This design was run with a modified .lib file in place of the original IHP SG13G2 PDK's. Gate delays, capacitances and power were changed (see the excerpt below), so these are not the results of the original IHP SG13G2. The PDK's .lef, .gds and wire RC files are unchanged.

$ cat src/rtl/decode_stage_nw.sv
// N-lane decode stage: per-lane decoders, oldest-inconsistency kill and redirect,
// output register plus one-bundle skid, and a fetch-shadow discard window.

module decoder #(
   parameter int ADDR_WIDTH = 32,
   parameter int DEC_W      = 128
) (
   input  logic [31:0]           instr,
   input  logic [ADDR_WIDTH-1:0] pc,
   input  logic                  guesses_branch,
   input  logic                  prediction,
   output logic [DEC_W-1:0]      pkt,
   output logic                  inc,
   output logic [ADDR_WIDTH-1:0] new_pc
);
   logic [6:0]            opcode;
   logic                  is_jal;
   logic                  is_jalr;
   logic                  is_branch;
   logic [31:0]           imm;
   logic [66:0]           fields;
   logic [ADDR_WIDTH-1:0] seq_pc;

   always_comb begin
      opcode    = instr[6:0];
      is_jal    = (opcode == 7'h6F);
      is_jalr   = (opcode == 7'h67);
      is_branch = (opcode == 7'h63);
      if (is_jal)
         imm = {{12{instr[31]}}, instr[19:12], instr[20], instr[30:21], 1'b0};
      else if (is_branch)
         imm = {{20{instr[31]}}, instr[7], instr[30:25], instr[11:8], 1'b0};
      else
         imm = {{20{instr[31]}}, instr[31:20]};
      fields = {is_branch, is_jalr, is_jal, imm, instr};
      pkt    = DEC_W'(fields);
      seq_pc = pc + ADDR_WIDTH'(4);
      // JAL target is known here; branch/JALR outcomes are not, so only
      // a non-control instruction that fetch steered is also inconsistent.
      if (is_jal) begin
         inc    = !(guesses_branch && prediction);
         new_pc = pc + ADDR_WIDTH'($signed(imm));
      end else if (is_jalr || is_branch) begin
         inc    = 1'b0;
         new_pc = seq_pc;
      end else begin
         inc    = guesses_branch;
         new_pc = seq_pc;
      end
   end
endmodule

module decode_stage_nw #(
   parameter int LANES      = 2,
   parameter int ADDR_WIDTH = 32,
   parameter int DEC_W      = 128,
   parameter int SHADOW     = 1
) (
   input  logic                          clk,
   input  logic                          reset,
   input  logic                          flush,
   input  logic [LANES-1:0]              in_valid,
   input  logic [LANES*32-1:0]           in_instr,
   input  logic [LANES*ADDR_WIDTH-1:0]   in_pc,
   input  logic [LANES-1:0]              in_guesses_branch,
   input  logic [LANES-1:0]              in_prediction,
   output logic                          in_ready,
   output logic [LANES-1:0]              out_valid,
   output logic [LANES*DEC_W-1:0]        out_pkt,
   output logic [LANES*ADDR_WIDTH-1:0]   out_pc,
   input  logic                          out_ready,
   output logic                          fb_valid,
   output logic [ADDR_WIDTH-1:0]         fb_pc
);
   logic [LANES*DEC_W-1:0]      dec_pkt;
   logic [LANES-1:0]            dec_inc;
   logic [ADDR_WIDTH-1:0]       dec_npc [LANES];

   logic [LANES-1:0]            out_valid_q, out_valid_d;
   logic [LANES*DEC_W-1:0]      out_pkt_q, out_pkt_d;
   logic [LANES*ADDR_WIDTH-1:0] out_pc_q, out_pc_d;
   logic [LANES-1:0]            skid_valid_q, skid_valid_d;
   logic [LANES*DEC_W-1:0]      skid_pkt_q, skid_pkt_d;
   logic [LANES*ADDR_WIDTH-1:0] skid_pc_q, skid_pc_d;
   logic [2:0]                  shadow_q, shadow_d;
   logic                        fb_valid_q, fb_valid_d;
   logic [ADDR_WIDTH-1:0]       fb_pc_q, fb_pc_d;

   logic [LANES-1:0]            kept_valid;
   logic                        found;
   logic [ADDR_WIDTH-1:0]       k_pc;
   logic                        skid_full, out_full, in_shadow;
   logic                        accept, store, redirect, xfer;

   for (genvar g = 0; g < LANES; g++) begin : g_lane
      decoder #(.ADDR_WIDTH(ADDR_WIDTH), .DEC_W(DEC_W)) u_dec (
         .instr          (in_instr[g*32 +: 32]),
         .pc             (in_pc[g*ADDR_WIDTH +: ADDR_WIDTH]),
         .guesses_branch (in_guesses_branch[g]),
         .prediction     (in_prediction[g]),
         .pkt            (dec_pkt[g*DEC_W +: DEC_W]),
         .inc            (dec_inc[g]),
         .new_pc         (dec_npc[g])
      );
   end

   // Oldest valid inconsistent lane survives; every younger lane is killed.
   always_comb begin
      kept_valid = in_valid;
      found      = 1'b0;
      k_pc       = '0;
      for (int unsigned i = 0; i < LANES; i++) begin
         if (found)
            kept_valid[i] = 1'b0;
         else if (in_valid[i] && dec_inc[i]) begin
            found = 1'b1;
            k_pc  = dec_npc[i];
         end
      end
   end

   assign skid_full = |skid_valid_q;
   assign out_full  = |out_valid_q;
   assign in_shadow = (shadow_q != '0);
   assign in_ready  = !reset && !flush && (!skid_full || in_shadow);
   assign accept    = in_ready && (|in_valid);
   assign store     = accept && !in_shadow;
   assign redirect  = store && found;
   assign xfer      = out_full && out_ready;

   always_comb begin
      out_valid_d  = out_valid_q;
      out_pkt_d    = out_pkt_q;
      out_pc_d     = out_pc_q;
      skid_valid_d = skid_valid_q;
      skid_pkt_d   = skid_pkt_q;
      skid_pc_d    = skid_pc_q;
      shadow_d     = shadow_q;
      fb_valid_d   = 1'b0;
      fb_pc_d      = fb_pc_q;
      if (reset || flush) begin
         out_valid_d  = '0;
         out_pkt_d    = '0;
         out_pc_d     = '0;
         skid_valid_d = '0;
         skid_pkt_d   = '0;
         skid_pc_d    = '0;
         shadow_d     = '0;
         fb_pc_d      = '0;
      end else begin
         if (in_shadow)
            shadow_d = shadow_q - 3'd1;
         // A full skid blocks new bundles outside the shadow, so the skid
         // draining and a bundle being stored never coincide.
         if (skid_full && xfer) begin
            out_valid_d  = skid_valid_q;
            out_pkt_d    = skid_pkt_q;
            out_pc_d     = skid_pc_q;
            skid_valid_d = '0;
         end else if (store && (!out_full || xfer)) begin
            out_valid_d = kept_valid;
            out_pkt_d   = dec_pkt;
            out_pc_d    = in_pc;
         end else if (store) begin
            skid_valid_d = kept_valid;
            skid_pkt_d   = dec_pkt;
            skid_pc_d    = in_pc;
         end else if (xfer) begin
            out_valid_d = '0;
         end
         if (redirect) begin
            fb_valid_d = 1'b1;
            fb_pc_d    = k_pc;
            shadow_d   = 3'(SHADOW);
         end
      end
   end

   always_ff @(posedge clk) begin
      out_valid_q  <= out_valid_d;
      out_pkt_q    <= out_pkt_d;
      out_pc_q     <= out_pc_d;
      skid_valid_q <= skid_valid_d;
      skid_pkt_q   <= skid_pkt_d;
      skid_pc_q    <= skid_pc_d;
      shadow_q     <= shadow_d;
      fb_valid_q   <= fb_valid_d;
      fb_pc_q      <= fb_pc_d;
   end

   assign out_valid = out_valid_q;
   assign out_pkt   = out_pkt_q;
   assign out_pc    = out_pc_q;
   assign fb_valid  = fb_valid_q;
   assign fb_pc     = fb_pc_q;
endmodule

$ cat config.mk
export PLATFORM = ihp-sg13g2
export DESIGN_NAME = decode_stage_nw
export DESIGN_NICKNAME = d
export VERILOG_FILES = /design/src/rtl/decode_stage_nw.sv
export SDC_FILE = /design/constraint.sdc
export NUM_CORES = 1
export LEC_CHECK = 0
export BUFFER_PORTS_ARGS = -buffer_cell sg13g2_buf_1
export CORE_ASPECT_RATIO = 1.1
export CORE_MARGIN = 20
export CORE_UTILIZATION = 45
export DETAILED_ROUTE_END_ITERATION = 10
export LIB_FILES = /design/modified/sg13g2_stdcell_typ_1p20V_25C.lib
export PLACE_DENSITY = 0.68
export SYNTH_ARGS = -nofsm -noshare
export SYNTH_HDL_FRONTEND = slang
export SYNTH_SLANG_ARGS = --single-unit
$ cat constraint.sdc
create_clock -name clk -period 1.8 [get_ports clk]
set_input_delay 0.09 -clock clk [delete_from_list [all_inputs] [get_ports clk]]
set_output_delay 0.09 -clock clk [all_outputs]
set_load 0.01 [all_outputs]
$ cat ihp-sg13g2_excerpts/config.mk
# Excerpt of ihp-sg13g2/config.mk
# A value set with ?= is a default, which the design's own settings replace.
export DONT_USE_CELLS += \
sg13g2_lgcp_1 \
sg13g2_sighold \
sg13g2_slgcp_1 \
sg13g2_dfrbp_2
export IO_PLACER_V ?= Metal2
export IO_PLACER_H ?= Metal3
export MIN_ROUTING_LAYER    ?= Metal2
export MAX_ROUTING_LAYER    ?= Metal5
$ cat ihp-sg13g2_excerpts/tech.lef
# Excerpt of ihp-sg13g2/lef/sg13g2_tech.lef
LAYER Metal1
  TYPE ROUTING ;
  DIRECTION HORIZONTAL ;
  PITCH 0.42 ;
  WIDTH 0.16 ;
END Metal1
LAYER Metal2
  TYPE ROUTING ;
  DIRECTION VERTICAL ;
  PITCH 0.48 ;
  WIDTH 0.20 ;
END Metal2
LAYER Metal3
  TYPE ROUTING ;
  DIRECTION HORIZONTAL ;
  PITCH 0.42 ;
  WIDTH 0.20 ;
END Metal3
LAYER Metal4
  TYPE ROUTING ;
  DIRECTION VERTICAL ;
  PITCH 0.48 ;
  WIDTH 0.20 ;
END Metal4
LAYER Metal5
  TYPE ROUTING ;
  DIRECTION HORIZONTAL ;
  PITCH 0.42 ;
  WIDTH 0.20 ;
END Metal5
# Excerpt of ihp-sg13g2/lef/sg13g2_stdcell.lef
SITE CoreSite
  CLASS CORE ;
  SIZE 0.48 BY 3.78 ;
END CoreSite
$ cat ihp-sg13g2_excerpts/setRC.tcl
# Excerpt of ihp-sg13g2/setRC.tcl
# Resistance in kohm and capacitance in pF, per um of wire. Final timing uses extracted values instead.
set_layer_rc -layer Metal2 -resistance 2.53519E-03 -capacitance 1.69121E-04
set_layer_rc -layer Metal3 -resistance 1.54329E-03 -capacitance 1.82832E-04
set_layer_rc -layer Metal4 -resistance 6.31424E-04 -capacitance 1.66454E-04
set_layer_rc -layer Metal5 -resistance 6.84051E-04 -capacitance 8.57431E-05
set_wire_rc -signal -resistance 2.07259E-03 -capacitance 1.73072E-04
set_wire_rc -clock -resistance 2.48603E-03 -capacitance 1.44812E-04
$ cat ihp-sg13g2_excerpts/modified/cells.lib
/* Modified .lib (not the original IHP SG13G2 values) */
/* Excerpt of the modified library that the flow read. It holds, for a selection of cell families,
   the type with the most total area after synthesis of run 1. Some cells of the worst setup path
   after layout of run 1 are included. Some of that path's arcs have their delay table, with only
   the index points near the path's slews and loads. Where several tables fit an arc's edges, the
   slowest sets its delay; tables that set no delay on this path are left out. Further tables are
   examples, with their first few index points only. Other cells, attributes and tables are omitted.
   */
/* /design/modified/sg13g2_stdcell_typ_1p20V_25C.lib (modified) */
library (sg13g2_stdcell_typ_1p20V_25C) {
  delay_model : table_lookup;
  capacitive_load_unit (1,pf);
  leakage_power_unit : "1pW";
  time_unit : "1ns";
  voltage_unit : "1V";
  nom_voltage : 1.2;
  power_lut_template (POWER_7x7ds1) {
    variable_1 : input_transition_time;
    variable_2 : total_output_net_capacitance;
  }
  lu_table_template (TIMING_DELAY_7x7ds1) {
    variable_1 : input_net_transition;
    variable_2 : total_output_net_capacitance;
  }
  power_lut_template (passive_POWER_7x1ds1) {
    variable_1 : input_transition_time;
  }
  cell (sg13g2_a21oi_1) {
    area : 9.072;
    cell_leakage_power : 286.192;
    pin (Y) {
      direction : "output";
      function : "!((A1*A2)+B1)";
    }
    pin (A1) {
      direction : "input";
      capacitance : 0.00286322;
    }
    pin (A2) {
      direction : "input";
      capacitance : 0.00289702;
    }
    pin (B1) {
      direction : "input";
      capacitance : 0.00273438;
    }
  }
  cell (sg13g2_a221oi_1) {
    area : 14.5152;
    pin (Y) {
      direction : "output";
      function : "!((A1*A2)+(B1*B2)+C1)";
      timing () {
        related_pin : "B2";
        timing_sense : negative_unate;
        timing_type : combinational;
        when : "(A1 * !A2 * B1 * !C1)";
        cell_rise (TIMING_DELAY_7x7ds1) {
          index_1 ("0.0186, 0.0966");
          index_2 ("0.001, 0.0234");
          values ( \
            "0.065475, 0.187209", \
            "0.0831229, 0.20593" \
          );
        }
      }
    }
    pin (A1) {
      direction : "input";
      capacitance : 0.00281822;
    }
    pin (A2) {
      direction : "input";
      capacitance : 0.00285235;
    }
    pin (B1) {
      direction : "input";
      capacitance : 0.0027783;
    }
    pin (B2) {
      direction : "input";
      capacitance : 0.00286956;
    }
    pin (C1) {
      direction : "input";
      capacitance : 0.0027131;
    }
  }
  cell (sg13g2_and2_1) {
    area : 9.072;
    cell_leakage_power : 247.698;
    pin (X) {
      direction : "output";
      function : "(A*B)";
      timing () {
        related_pin : "B";
        timing_sense : positive_unate;
        timing_type : combinational;
        cell_rise (TIMING_DELAY_7x7ds1) {
          index_1 ("0.0186, 0.0966");
          index_2 ("0.001, 0.0234, 0.039");
          values ( \
            "0.0382668, 0.0754418, 0.0989804", \
            "0.0549623, 0.0925636, 0.116132" \
          );
        }
      }
    }
    pin (A) {
      direction : "input";
      capacitance : 0.00185607;
    }
    pin (B) {
      direction : "input";
      capacitance : 0.00185137;
    }
  }
  cell (sg13g2_buf_1) {
    area : 7.2576;
    cell_leakage_power : 178.714;
    pin (X) {
      direction : "output";
      function : "A";
      timing () {
        related_pin : "A";
        timing_sense : positive_unate;
        timing_type : combinational;
        cell_fall (TIMING_DELAY_7x7ds1) {
          index_1 ("0.0186, 0.0966, 0.174");
          index_2 ("0.001, 0.0234");
          values ( \
            "0.0326729, 0.0668924", \
            "0.0529984, 0.0881243", \
            "0.065361, 0.101348" \
          );
        }
      }
      internal_power () {
        related_pin : "A";
        rise_power (POWER_7x7ds1) {
          index_1 ("0.0186, 0.0966");
          index_2 ("0.001, 0.0234");
          values ( \
            "0.00468582, 0.00502202", \
            "0.0044633, 0.00473887" \
          );
        }
      }
    }
    pin (A) {
      direction : "input";
      capacitance : 0.00172018;
    }
  }
  cell (sg13g2_dfrbpq_1) {
    area : 48.9888;
    cell_leakage_power : 1266.08;
    pin (Q) {
      direction : "output";
      function : "IQ";
      timing () {
        related_pin : "CLK";
        timing_sense : non_unate;
        timing_type : rising_edge;
        cell_rise (TIMING_DELAY_7x7ds1) {
          index_1 ("0.0186, 0.0966, 0.174");
          index_2 ("0.001, 0.0234, 0.039");
          values ( \
            "0.154749, 0.21934, 0.262223", \
            "0.191944, 0.257105, 0.300103", \
            "0.217356, 0.282398, 0.325384" \
          );
        }
      }
    }
    pin (CLK) {
      direction : "input";
      capacitance : 0.00282507;
      internal_power () {
        rise_power (passive_POWER_7x1ds1) {
          index_1 ("0.0186, 0.0966, 0.174");
          values ( \
            "0.00607574, 0.00586328, 0.00587779" \
          );
        }
      }
    }
    pin (D) {
      direction : "input";
      capacitance : 0.00144801;
    }
    pin (RESET_B) {
      direction : "input";
      capacitance : 0.00518839;
    }
    ff (IQ,IQN) {
      clear : "RESET_B'";
      clocked_on : "CLK";
      next_state : "D";
    }
  }
  cell (sg13g2_inv_1) {
    area : 5.4432;
    cell_leakage_power : 92.6147;
    pin (Y) {
      direction : "output";
      function : "!(A)";
      timing () {
        related_pin : "A";
        timing_sense : negative_unate;
        timing_type : combinational;
        cell_rise (TIMING_DELAY_7x7ds1) {
          index_1 ("0.0186, 0.0966, 0.174");
          index_2 ("0.001, 0.0234");
          values ( \
            "0.0183026, 0.0755582", \
            "0.0354517, 0.113367", \
            "0.0440188, 0.143317" \
          );
        }
      }
    }
    pin (A) {
      direction : "input";
      capacitance : 0.00278143;
    }
  }
  cell (sg13g2_mux2_1) {
    area : 18.144;
    cell_leakage_power : 327.631;
    pin (X) {
      direction : "output";
      function : "(!S*A0)+(S*A1)";
    }
    pin (A0) {
      direction : "input";
      capacitance : 0.00289177;
    }
    pin (A1) {
      direction : "input";
      capacitance : 0.00299999;
    }
    pin (S) {
      direction : "input";
      capacitance : 0.00525232;
    }
  }
  cell (sg13g2_mux2_2) {
    area : 19.9584;
    pin (X) {
      direction : "output";
      function : "(!S*A0)+(S*A1)";
      timing () {
        related_pin : "S";
        timing_sense : negative_unate;
        timing_type : combinational;
        when : "(A0 * !A1)";
        cell_fall (TIMING_DELAY_7x7ds1) {
          index_1 ("0.0186, 0.0966");
          index_2 ("0.001, 0.0468, 0.078");
          values ( \
            "0.0895776, 0.13359, 0.15489", \
            "0.108258, 0.152411, 0.173602" \
          );
        }
      }
    }
    pin (A0) {
      direction : "input";
      capacitance : 0.00288296;
    }
    pin (A1) {
      direction : "input";
      capacitance : 0.00299028;
    }
    pin (S) {
      direction : "input";
      capacitance : 0.00524387;
    }
  }
  cell (sg13g2_nand2_1) {
    area : 7.2576;
    cell_leakage_power : 190.115;
    pin (Y) {
      direction : "output";
      function : "!(A*B)";
      internal_power () {
        related_pin : "B";
        rise_power (POWER_7x7ds1) {
          index_1 ("0.0186, 0.0966, 0.174");
          index_2 ("0.001, 0.0234");
          values ( \
            "0.0012468, 0.0013411", \
            "0.00114929, 0.00125409", \
            "0.00122365, 0.00121467" \
          );
        }
      }
    }
    pin (A) {
      direction : "input";
      capacitance : 0.00251076;
    }
    pin (B) {
      direction : "input";
      capacitance : 0.00259096;
    }
  }
  cell (sg13g2_nand4_1) {
    area : 10.8864;
    pin (Y) {
      direction : "output";
      function : "!(A*B*C*D)";
      timing () {
        related_pin : "C";
        timing_sense : negative_unate;
        timing_type : combinational;
        cell_rise (TIMING_DELAY_7x7ds1) {
          index_1 ("0.0186, 0.0966");
          index_2 ("0.001, 0.0234");
          values ( \
            "0.0327483, 0.095916", \
            "0.0633962, 0.13876" \
          );
        }
      }
    }
    pin (A) {
      direction : "input";
      capacitance : 0.0024978;
    }
    pin (B) {
      direction : "input";
      capacitance : 0.002619;
    }
    pin (C) {
      direction : "input";
      capacitance : 0.00263529;
    }
    pin (D) {
      direction : "input";
      capacitance : 0.00260943;
    }
  }
  cell (sg13g2_nor2_1) {
    area : 7.2576;
    cell_leakage_power : 128.531;
    pin (Y) {
      direction : "output";
      function : "!(A+B)";
    }
    pin (A) {
      direction : "input";
      capacitance : 0.00291905;
    }
    pin (B) {
      direction : "input";
      capacitance : 0.0028023;
    }
  }
  cell (sg13g2_nor2b_1) {
    area : 9.072;
    pin (Y) {
      direction : "output";
      function : "!(A+!B_N)";
      timing () {
        related_pin : "B_N";
        timing_sense : positive_unate;
        timing_type : combinational;
        cell_rise (TIMING_DELAY_7x7ds1) {
          index_1 ("0.0186, 0.0966");
          index_2 ("0.001, 0.0234");
          values ( \
            "0.04601, 0.130047", \
            "0.0674746, 0.15167" \
          );
        }
      }
    }
    pin (A) {
      direction : "input";
      capacitance : 0.00280654;
    }
    pin (B_N) {
      direction : "input";
      capacitance : 0.00217529;
    }
  }
  cell (sg13g2_o21ai_1) {
    area : 9.072;
    cell_leakage_power : 314.067;
    pin (Y) {
      direction : "output";
      function : "!((A1+A2)*B1)";
      timing () {
        related_pin : "A1";
        timing_sense : negative_unate;
        timing_type : combinational;
        cell_rise (TIMING_DELAY_7x7ds1) {
          index_1 ("0.0186, 0.0966, 0.174");
          index_2 ("0.001, 0.0234");
          values ( \
            "0.0387681, 0.129704", \
            "0.055302, 0.148499", \
            "0.0660527, 0.164584" \
          );
        }
      }
    }
    pin (A1) {
      direction : "input";
      capacitance : 0.00296696;
    }
    pin (A2) {
      direction : "input";
      capacitance : 0.00293973;
    }
    pin (B1) {
      direction : "input";
      capacitance : 0.00282447;
    }
  }
  cell (sg13g2_or2_1) {
    area : 9.072;
    cell_leakage_power : 228.641;
    pin (X) {
      direction : "output";
      function : "(A+B)";
      timing () {
        related_pin : "B";
        timing_sense : positive_unate;
        timing_type : combinational;
        cell_fall (TIMING_DELAY_7x7ds1) {
          index_1 ("0.0186, 0.0966, 0.174");
          index_2 ("0.001, 0.0234");
          values ( \
            "0.0877366, 0.153811", \
            "0.120337, 0.187293", \
            "0.143458, 0.21196" \
          );
        }
      }
    }
    pin (A) {
      direction : "input";
      capacitance : 0.00222187;
    }
    pin (B) {
      direction : "input";
      capacitance : 0.00206741;
    }
  }
  cell (sg13g2_tiehi) {
    area : 7.2576;
    cell_leakage_power : 138.197;
    pin (L_HI) {
      direction : "output";
      function : "1";
    }
  }
  cell (sg13g2_xnor2_1) {
    area : 14.5152;
    cell_leakage_power : 352.528;
    pin (Y) {
      direction : "output";
      function : "!(A^B)";
      timing () {
        related_pin : "A";
        timing_sense : non_unate;
        timing_type : combinational;
        cell_rise (TIMING_DELAY_7x7ds1) {
          index_1 ("0.0186, 0.0966");
          index_2 ("0.001, 0.0234, 0.039");
          values ( \
            "0.0288299, 0.0987999, 0.146464", \
            "0.043427, 0.115849, 0.163706" \
          );
        }
      }
    }
    pin (A) {
      direction : "input";
      capacitance : 0.00404769;
    }
    pin (B) {
      direction : "input";
      capacitance : 0.00366358;
    }
  }
}
# results with the modified .lib
-- Use of the excerpt's cells after synthesis of run 1
- cells by type (cell ; count ; total area (um2)):
    dfrbpq_1 ; 364 ; 17831.9
    buf_1 ; 510 ; 3701.4
    nand2_1 ; 431 ; 3128.0
    a21oi_1 ; 308 ; 2794.2
    nor2_1 ; 277 ; 2010.4
    o21ai_1 ; 214 ; 1941.4
    a221oi_1 ; 82 ; 1190.2
    xnor2_1 ; 55 ; 798.3
    inv_1 ; 108 ; 587.9
    and2_1 ; 56 ; 508.0
    mux2_1 ; 28 ; 508.0
    nand4_1 ; 37 ; 402.8
    or2_1 ; 38 ; 344.7
    nor2b_1 ; 13 ; 117.9
    mux2_2 ; 2 ; 39.9
    tiehi ; 1 ; 7.3
    types not in the excerpt (23) ; 520 ; 5659.1
    total ; 3044 ; 41571.5

-- Slew, load and delay along the final worst setup path of run 1
With extracted wires. A load is pins plus wire; the timer also models wire resistance, so a delay can differ from the table's value at that load.
- path type: input -> register
- arrival at the input port: 0.0900 ns
- arcs (cell ; timing arc ; transitions ; wire delay to the input (ns) ; input transition (ns) ; load (pF) ; arc delay (ns) ; arrival at the output (ns)):
    buf_1 ; A to X ; rise to rise ; 0.0000 ; 0.0001 ; 0.0342 ; 0.0845 ; 0.1745
    nand4_1 ; B to Y ; rise to fall ; 0.0010 ; 0.0897 ; 0.0123 ; 0.1837 ; 0.3592
    buf_1 ; A to X ; fall to fall ; 0.0002 ; 0.1641 ; 0.0204 ; 0.0946 ; 0.4540
    or2_1 ; B to X ; fall to fall ; 0.0002 ; 0.0457 ; 0.0075 ; 0.1183 ; 0.5726
    a221oi_1 ; B2 to Y ; fall to rise ; 0.0001 ; 0.0407 ; 0.0110 ; 0.1249 ; 0.6976
    or4_1 ; B to X ; rise to rise ; 0.0002 ; 0.1209 ; 0.0057 ; 0.1340 ; 0.8317
    nand4_1 ; A to Y ; rise to fall ; 0.0001 ; 0.0376 ; 0.0096 ; 0.1305 ; 0.9622
    buf_1 ; A to X ; fall to fall ; 0.0002 ; 0.1349 ; 0.0067 ; 0.0681 ; 1.0306
    buf_1 ; A to X ; fall to fall ; 0.0000 ; 0.0207 ; 0.0201 ; 0.0624 ; 1.0930
    a21oi_2 ; A1 to Y ; fall to rise ; 0.0001 ; 0.0436 ; 0.0202 ; 0.0660 ; 1.1590
    a221oi_1 ; B1 to Y ; rise to fall ; 0.0004 ; 0.0666 ; 0.0146 ; 0.0770 ; 1.2365
    o21ai_1 ; A1 to Y ; fall to rise ; 0.0002 ; 0.0776 ; 0.0070 ; 0.0760 ; 1.3127
    and2_1 ; B to X ; rise to rise ; 0.0000 ; 0.0628 ; 0.0079 ; 0.0592 ; 1.3719
    mux2_2 ; S to X ; rise to fall ; 0.0000 ; 0.0243 ; 0.0075 ; 0.0972 ; 1.4692
    or4_1 ; D to X ; fall to fall ; 0.0001 ; 0.0239 ; 0.0074 ; 0.1708 ; 1.6400
    nand4_1 ; C to Y ; fall to rise ; 0.0001 ; 0.0557 ; 0.0041 ; 0.0567 ; 1.6968
    nor2b_1 ; B_N to Y ; rise to rise ; 0.0000 ; 0.0437 ; 0.0024 ; 0.0582 ; 1.7550
- arrival time: 1.7550 ns
- data required time: 1.8427 ns
- path slack: 0.0876 ns

# results with the modified .lib
==> flow_summary_export.csv, run 1 <==
group,metric,value,unit
run_status,status,"complete, no violations",
sta,worst_slew_pin_slew,287,ps
placed_design,gp_congestion,0.550,
critical_path,crit_arrival,1760,ps
drt,drt_iter0_drc,1280,
grt,grtUsageTotal,12.3,%
synthesis,synthTopCellsByCount,"buf_1, nand2_1, dfrbpq_1, a21oi_1, nor2_1",
critical_path,cp.required,1840,ps
critical_path,startpoint_type,"primary input",
clock_tree,clock_sinks,364,
sta,finalClockSkew,3.89,ps
drt,drc,0,
sta,drv_fanout,0,
clock_tree,path_clk_slew,20,ps
floorplan,ios,494,
synthesis,ys_seq_elements,364,
floorplan,dieArea,118000,um^2
clock_tree,clockBufferDepth,3,
pwr,sw_frac_of_total,25.6,%
pwr,p_per_area,282,nW/um^2
pwr,total_power,13.9,mW
sta,slew_headroom,88.5,%
clock_tree,cts_setup_buffers,0,
floorplan,die_x,330,um
sta,post-route-period-util,95.1,%
pwr,p_leak,6440,nW
placed_design,post-place-ws,-34.3,ps
placed_design,port-buffer-count,371,
drt,drtPass1Iterations,4,
drt,wl_metal4,3570,um
drt,dr_wl_metal3,59700,um
clock_tree,insertion_delay,160,ps
sta,setup_violations,0,
grt,antenna_found_initial,0,
critical_path,crit_top_cell,"buf_1",
grt,grt-ovfl-total,0,
sta,fmax,584,MHz
finish,antennaDiodeCount,0,
sta,grt_setup_unrepaired,"false",
sta,setup-tns-final,0,ps
clock_tree,cts_made_buffers,55,
clock_tree,cts_tree,"built",
synthesis,yosys.area.top_type,"dfrbpq_1",
grt,grt_pass1_wl,168000,um
pwr,pwr-share-seq,44.4,%
drt,routedWlPerCell,30.2,um
sta,final_max_slew_viol_count,0,
drt,wl_metal2,51800,um
drt,drtAntennaViolNets,0,
synthesis,ys_top_cells_by_area,"dfrbpq_1, buf_1, nand2_1, a21oi_1, nor2_1",
drt,drt-total-wl,115000,um
critical_path,critPathBufInv,4,
critical_path,cp_max_fo,6,
synthesis,yosys_warnings,1,
sta,period_minus_slack,1710,ps
critical_path,crit_type,"primary input to register",
floorplan,die_y,359,um
grt,grt_max_degree,9,
pwr,clkPwrFrac,44.5,%
synthesis,synth.top_cell.area_share,42.9,%
critical_path,crit_path_top_delay_cell,"nand4_1",
worst_hold_path,hold_class,"primary input to register",
clock_tree,cts.htree.levels,3,
placed_design,dp_hpwl,95900,um
synthesis,synth-seq-area-share,42.9,%
synthesis,ys_types,39,
synthesis,synth_most_common_cell,"buf_1",
finish,area_delta_synth_final,18.2,%
synthesis,syn_area,41600,um^2
run,maxCapViolations,0,
synthesis,ys.flop_type,"dfrbpq_1",
finish,fin_nets,3947,
critical_path,cp_cell_sequence,"buf_1 -> nand4_1 -> buf_1 -> or2_1 -> a221oi_1 -> or4_1 -> nand4_1 -> buf_1 -> buf_1 -> a21oi_2 -> a221oi_1 -> o21ai_1 -> and2_1 -> mux2_2 -> or4_1 -> nand4_1 -> nor2b_1",
synthesis,syn_area_per_cell,13.7,um^2
grt,grt_pass1_vias,22359,
clock_tree,cts-root-buf,"buf_16",
finish,drive_above_1_share,2.47,%
critical_path,cp-end-kind,"register",
pwr,peakVddDrop,11.6,mV
sta,hold_viol,0,
pwr,switching_power,3.55,mW
critical_path,cp_top_family,"simple AND/OR/NAND/NOR gates",
pwr,p_int,10.3,mW
synthesis,postSynthCellCount,3044,
floorplan,taps,0,
drt,vias_per_cell,5.82,
floorplan,rows,83,
critical_path,slowest_delay,180,ps
sta,setup_ws,87.6,ps
drt,via_count,22168,
floorplan,start_util,45.8,%
pwr,pwr-share-comb,11.1,%
floorplan,coreArea,90800,um^2
final timing paths:
kind	cells past startpoint	slack [ps]	startpoint	to
worst max-delay path	17	90	in_instr[35]	fb_pc[22]
worst min-delay path	3	70	in_instr[4]	out_pkt[4]
worst max register to register	10	300	skid_valid_q[0]	out_pkt[35]
worst min register to register	2	250	out_pkt[146]	out_pkt[146]
metal layers:
layer | track usage [%] | up-vias | part of all wire (%)
Metal1 | - | 11442 | -
Metal2 | 26.3 | 10122 | 45
Metal3 | 23.1 | 589 | 52
Metal4 | 0.130 | 15 | 3.1
Metal5 | 0 | - | 0.15
worst reg2reg max path, delay by kind of cell, from the launching register on:
family	cells	stage delay [ps]
flip-flops	1	180
AND/OR/NAND/NOR	4	570
AO/OA/AOI/OAI	2	180
buffers and inverters	4	440
sequential cells by signal, indices dropped and copies added, names as in the netlist:
| name | flops |
|---|---|
| shadow_q | 3 |
| fb_pc | 32 |
| fb_valid | 1 |
| out_pc | 64 |
| skid_pkt_q | 98 |
| skid_pc_q | 64 |
| out_pkt | 98 |
| skid_valid_q | 2 |
| out_valid | 2 |
placed cells by master, fill, tap and decap left out, types with 22 or more instances in the layout:
master / netlist / final
buf_1: 510 / 757
nand2_1: 431 / 431
dfrbpq_1: 364 / 364
tiehi: 1 / 364
a21oi_1: 308 / 307
nor2_1: 277 / 277
o21ai_1: 214 / 214
nor3_1: 131 / 131
tielo: 1 / 122
inv_1: 108 / 108
a22oi_1: 97 / 97
a221oi_1: 82 / 82
nand3_1: 63 / 63
buf_16: 1 / 57
and2_1: 56 / 56
xnor2_1: 55 / 55
or2_1: 38 / 38
nand4_1: 37 / 37
nor4_1: 34 / 34
nand2b_1: 28 / 28
mux2_1: 28 / 28
or3_1: 22 / 22
cells by family after synthesis:
group | after synthesis | synth area share [%]
muxes | 30 | 1.32
and+or+nand+nor | 1195 | 24.3
AOI/OAI and AO/OA | 723 | 17.5
buffers and inverters | 662 | 11.6
xor gates and xnor gates | 68 | 2.37
other | 2 | 0.0349
DFF | 364 | 42.9
cell type report:
type	instances	area, um^2
clock inverters	1	10.9
inverters	109	595
repair buffers	777	5680
tie cells	486	3530
multi-input cells	2016	18900
flip-flops and latches	364	17800
fillers	5338	41700
clock buffers	58	2600
power by group through the flow:
stage | registers [mW] | logic [mW] | clock network [mW]
after CTS | 6.16 | 1.49 | 6.21
after floorplan | 6.20 | 0.986 | 0
final | 6.16 | 1.54 | 6.18
after global placement | 6.19 | 1.48 | 0
after detailed placement | 6.19 | 1.48 | 0
after global routing | 6.17 | 1.72 | 6.50
metrics by stage:
stage          util (%)  hold WS, ps  instances  cell area (um^2)
4_1_cts            54.1         19.6       3811             49100
2_1_floorplan         -          174       3528             45100
3_3_place_gp       51.2          224       3752             46500
3_5_place_dp       51.2          226       3752             46500
6_report           54.1         66.3       3811             49100
5_1_grt            54.1         31.7       3811             49100
repair_timing:
item,CTS,global route
hold buffers,0,0
gates resized for setup,0,1
setup endpoints to repair,0,2
(Power assumes the default switching activity.)
==> inputs of run 2 (changes only) <==
--- a/config.mk
+++ b/config.mk
@@ -6,7 +6,7 @@
 export NUM_CORES = 1
 export LEC_CHECK = 0
 export BUFFER_PORTS_ARGS = -buffer_cell sg13g2_buf_1
-export CORE_ASPECT_RATIO = 1.1
+export CORE_ASPECT_RATIO = 1.25
 export CORE_MARGIN = 20
 export CORE_UTILIZATION = 45
 export DETAILED_ROUTE_END_ITERATION = 10
# results with the modified .lib
==> flow_summary_export.csv, run 2 (synthesized netlist as in run 1, its figures left out) <==
group,metric,value,unit
run_status,status,"complete, no violations",
sta,worst_slew_pin_slew,372,ps
finish,final_common_cell,"buf_1",
drt,dr_wl_metal3,57100,um
grt,grt_pass1_vias,22322,
grt,grtUsageTotal,12.4,%
finish,fin_nets,3936,
drt,wl_metal2,53900,um
pwr,p_per_area,282,nW/um^2
floorplan,coreArea,91400,um^2
sta,setup_ws,93.4,ps
critical_path,cp.required,1850,ps
floorplan,rows,89,
run,maxCapViolations,0,
finish,stdcell_count,3799,
floorplan,dieArea,118000,um^2
clock_tree,postCtsHoldBufs,0,
finish,layout_common_cells,"buf_1, nand2_1, dfrbpq_1, tiehi, a21oi_1",
placed_design,port-buffer-count,371,
critical_path,cp_max_fo,8,
clock_tree,clockBufferDepth,3,
clock_tree,cts_setup_buffers,0,
clock_tree,clock_sinks,364,
finish,antennaDiodeCount,0,
floorplan,die_x,312,um
placed_design,dp_hpwl,96500,um
critical_path,crit_type,"primary input to register",
placed_design,post-place-ws,-13.1,ps
clock_tree,insertion_delay,160,ps
critical_path,cp-end-kind,"register",
drt,drc,0,
grt,grt_pass1_wl,169000,um
clock_tree,cts_made_buffers,55,
pwr,total_power,13.8,mW
grt,antenna_found_initial,0,
drt,routedWlPerCell,30.6,um
clock_tree,cts_tree,"built",
clock_tree,cts-root-buf,"buf_16",
sta,grt_setup_unrepaired,"false",
drt,drtAntennaViolNets,0,
clock_tree,post_cts_resized,0,
placed_design,gp_congestion,0.590,
critical_path,crit_arrival,1750,ps
sta,setup_violations,0,
drt,drt-total-wl,116000,um
worst_hold_path,hold_class,"primary input to register",
floorplan,ios,494,
sta,drv_fanout,0,
finish,area_delta_synth_final,18.0,%
sta,slew_headroom,85.2,%
floorplan,start_util,45.5,%
drt,drt_iter0_drc,1381,
floorplan,die_y,380,um
pwr,p_leak,6530,nW
grt,grt_max_degree,9,
sta,finalClockSkew,3.56,ps
drt,wl_metal4,5120,um
critical_path,startpoint_type,"primary input",
clock_tree,cts.htree.levels,3,
drt,via_count,22542,
sta,post-route-period-util,94.8,%
sta,period_minus_slack,1710,ps
sta,final_max_slew_viol_count,0,
sta,setup-tns-final,0,ps
drt,drtPass1Iterations,5,
pwr,peakVddDrop,8.22,mV
placed_design,place_inst,3741,
sta,fmax,586,MHz
grt,grt-ovfl-total,0,
clock_tree,path_clk_slew,20,ps
sta,hold_viol,0,
finish,drive_above_1_share,2.47,%
floorplan,taps,0,
drt,vias_per_cell,5.93,
==> run 2: cell types whose count changed in the layout (fill, tap and decap cells not counted) <==
cell,delta
buf_1,-13
buf_2,+2
a21oi_1,+1
a21oi_2,-1
buf_4,-1
==> run 2: critical path: stages <==
cell and delay (ps):
buf_1 50, nand3b_1 170, buf_1 100, or4_1 200, buf_1 60, mux2_1 70
nor4_2 110, and3_1 70, o21ai_1 60, or2_1 110, o21ai_1 90, buf_2 80
or3_1 90, nand4_1 140, buf_1 70, mux2_1 80, nand3_1 70, nor2b_1 50
==> run 2: routing by layer <==
layer	track usage (%)	share of wire [%]	up-vias
Metal1	-	-	11424
Metal2	28.4	46	10450
Metal3	21.6	49	656
Metal4	0.306	4.4	12
Metal5	0	0.060	-
==> run 2: final cells by class <==
type,count,area (um^2)
clock buffer,57,2590
clock inverter,1,10.9
fill,5431,42300
inverter,109,595
multi-input combinational,2016,18900
sequential,364,17800
tie,486,3530
timing repair buffer,766,5600
==> run 2: per-stage QoR <==
stage                     util (%)  instance area, um^2  hold WS [ps]
after CTS                     53.7                49100          23.4
after detailed placement      50.8                46500           223
after global routing          53.7                49100          28.3
final                         53.7                49100          64.4
after floorplan                  -                45100           174
after global placement        50.8                46500           220
==> run 2: worst paths after layout <==
| check | start | to | slack, ps | cells after the start |
|---|---|---|---|---|
| max | in_instr[4] | fb_pc[20] | 90 | 18 |
| min | in_instr[39] | skid_pkt_q[135] | 60 | 3 |
| max reg2reg | shadow_q[0] | out_pc[23] | 440 | 10 |
| min reg2reg | shadow_q[2] | shadow_q[2] | 250 | 2 |
==> run 2: power by group <==
part           switching, mW  internal, mW  total, mW
registers             0.0363          6.12       6.16
logic                   1.15         0.378       1.53
clock network           2.36          3.79       6.16
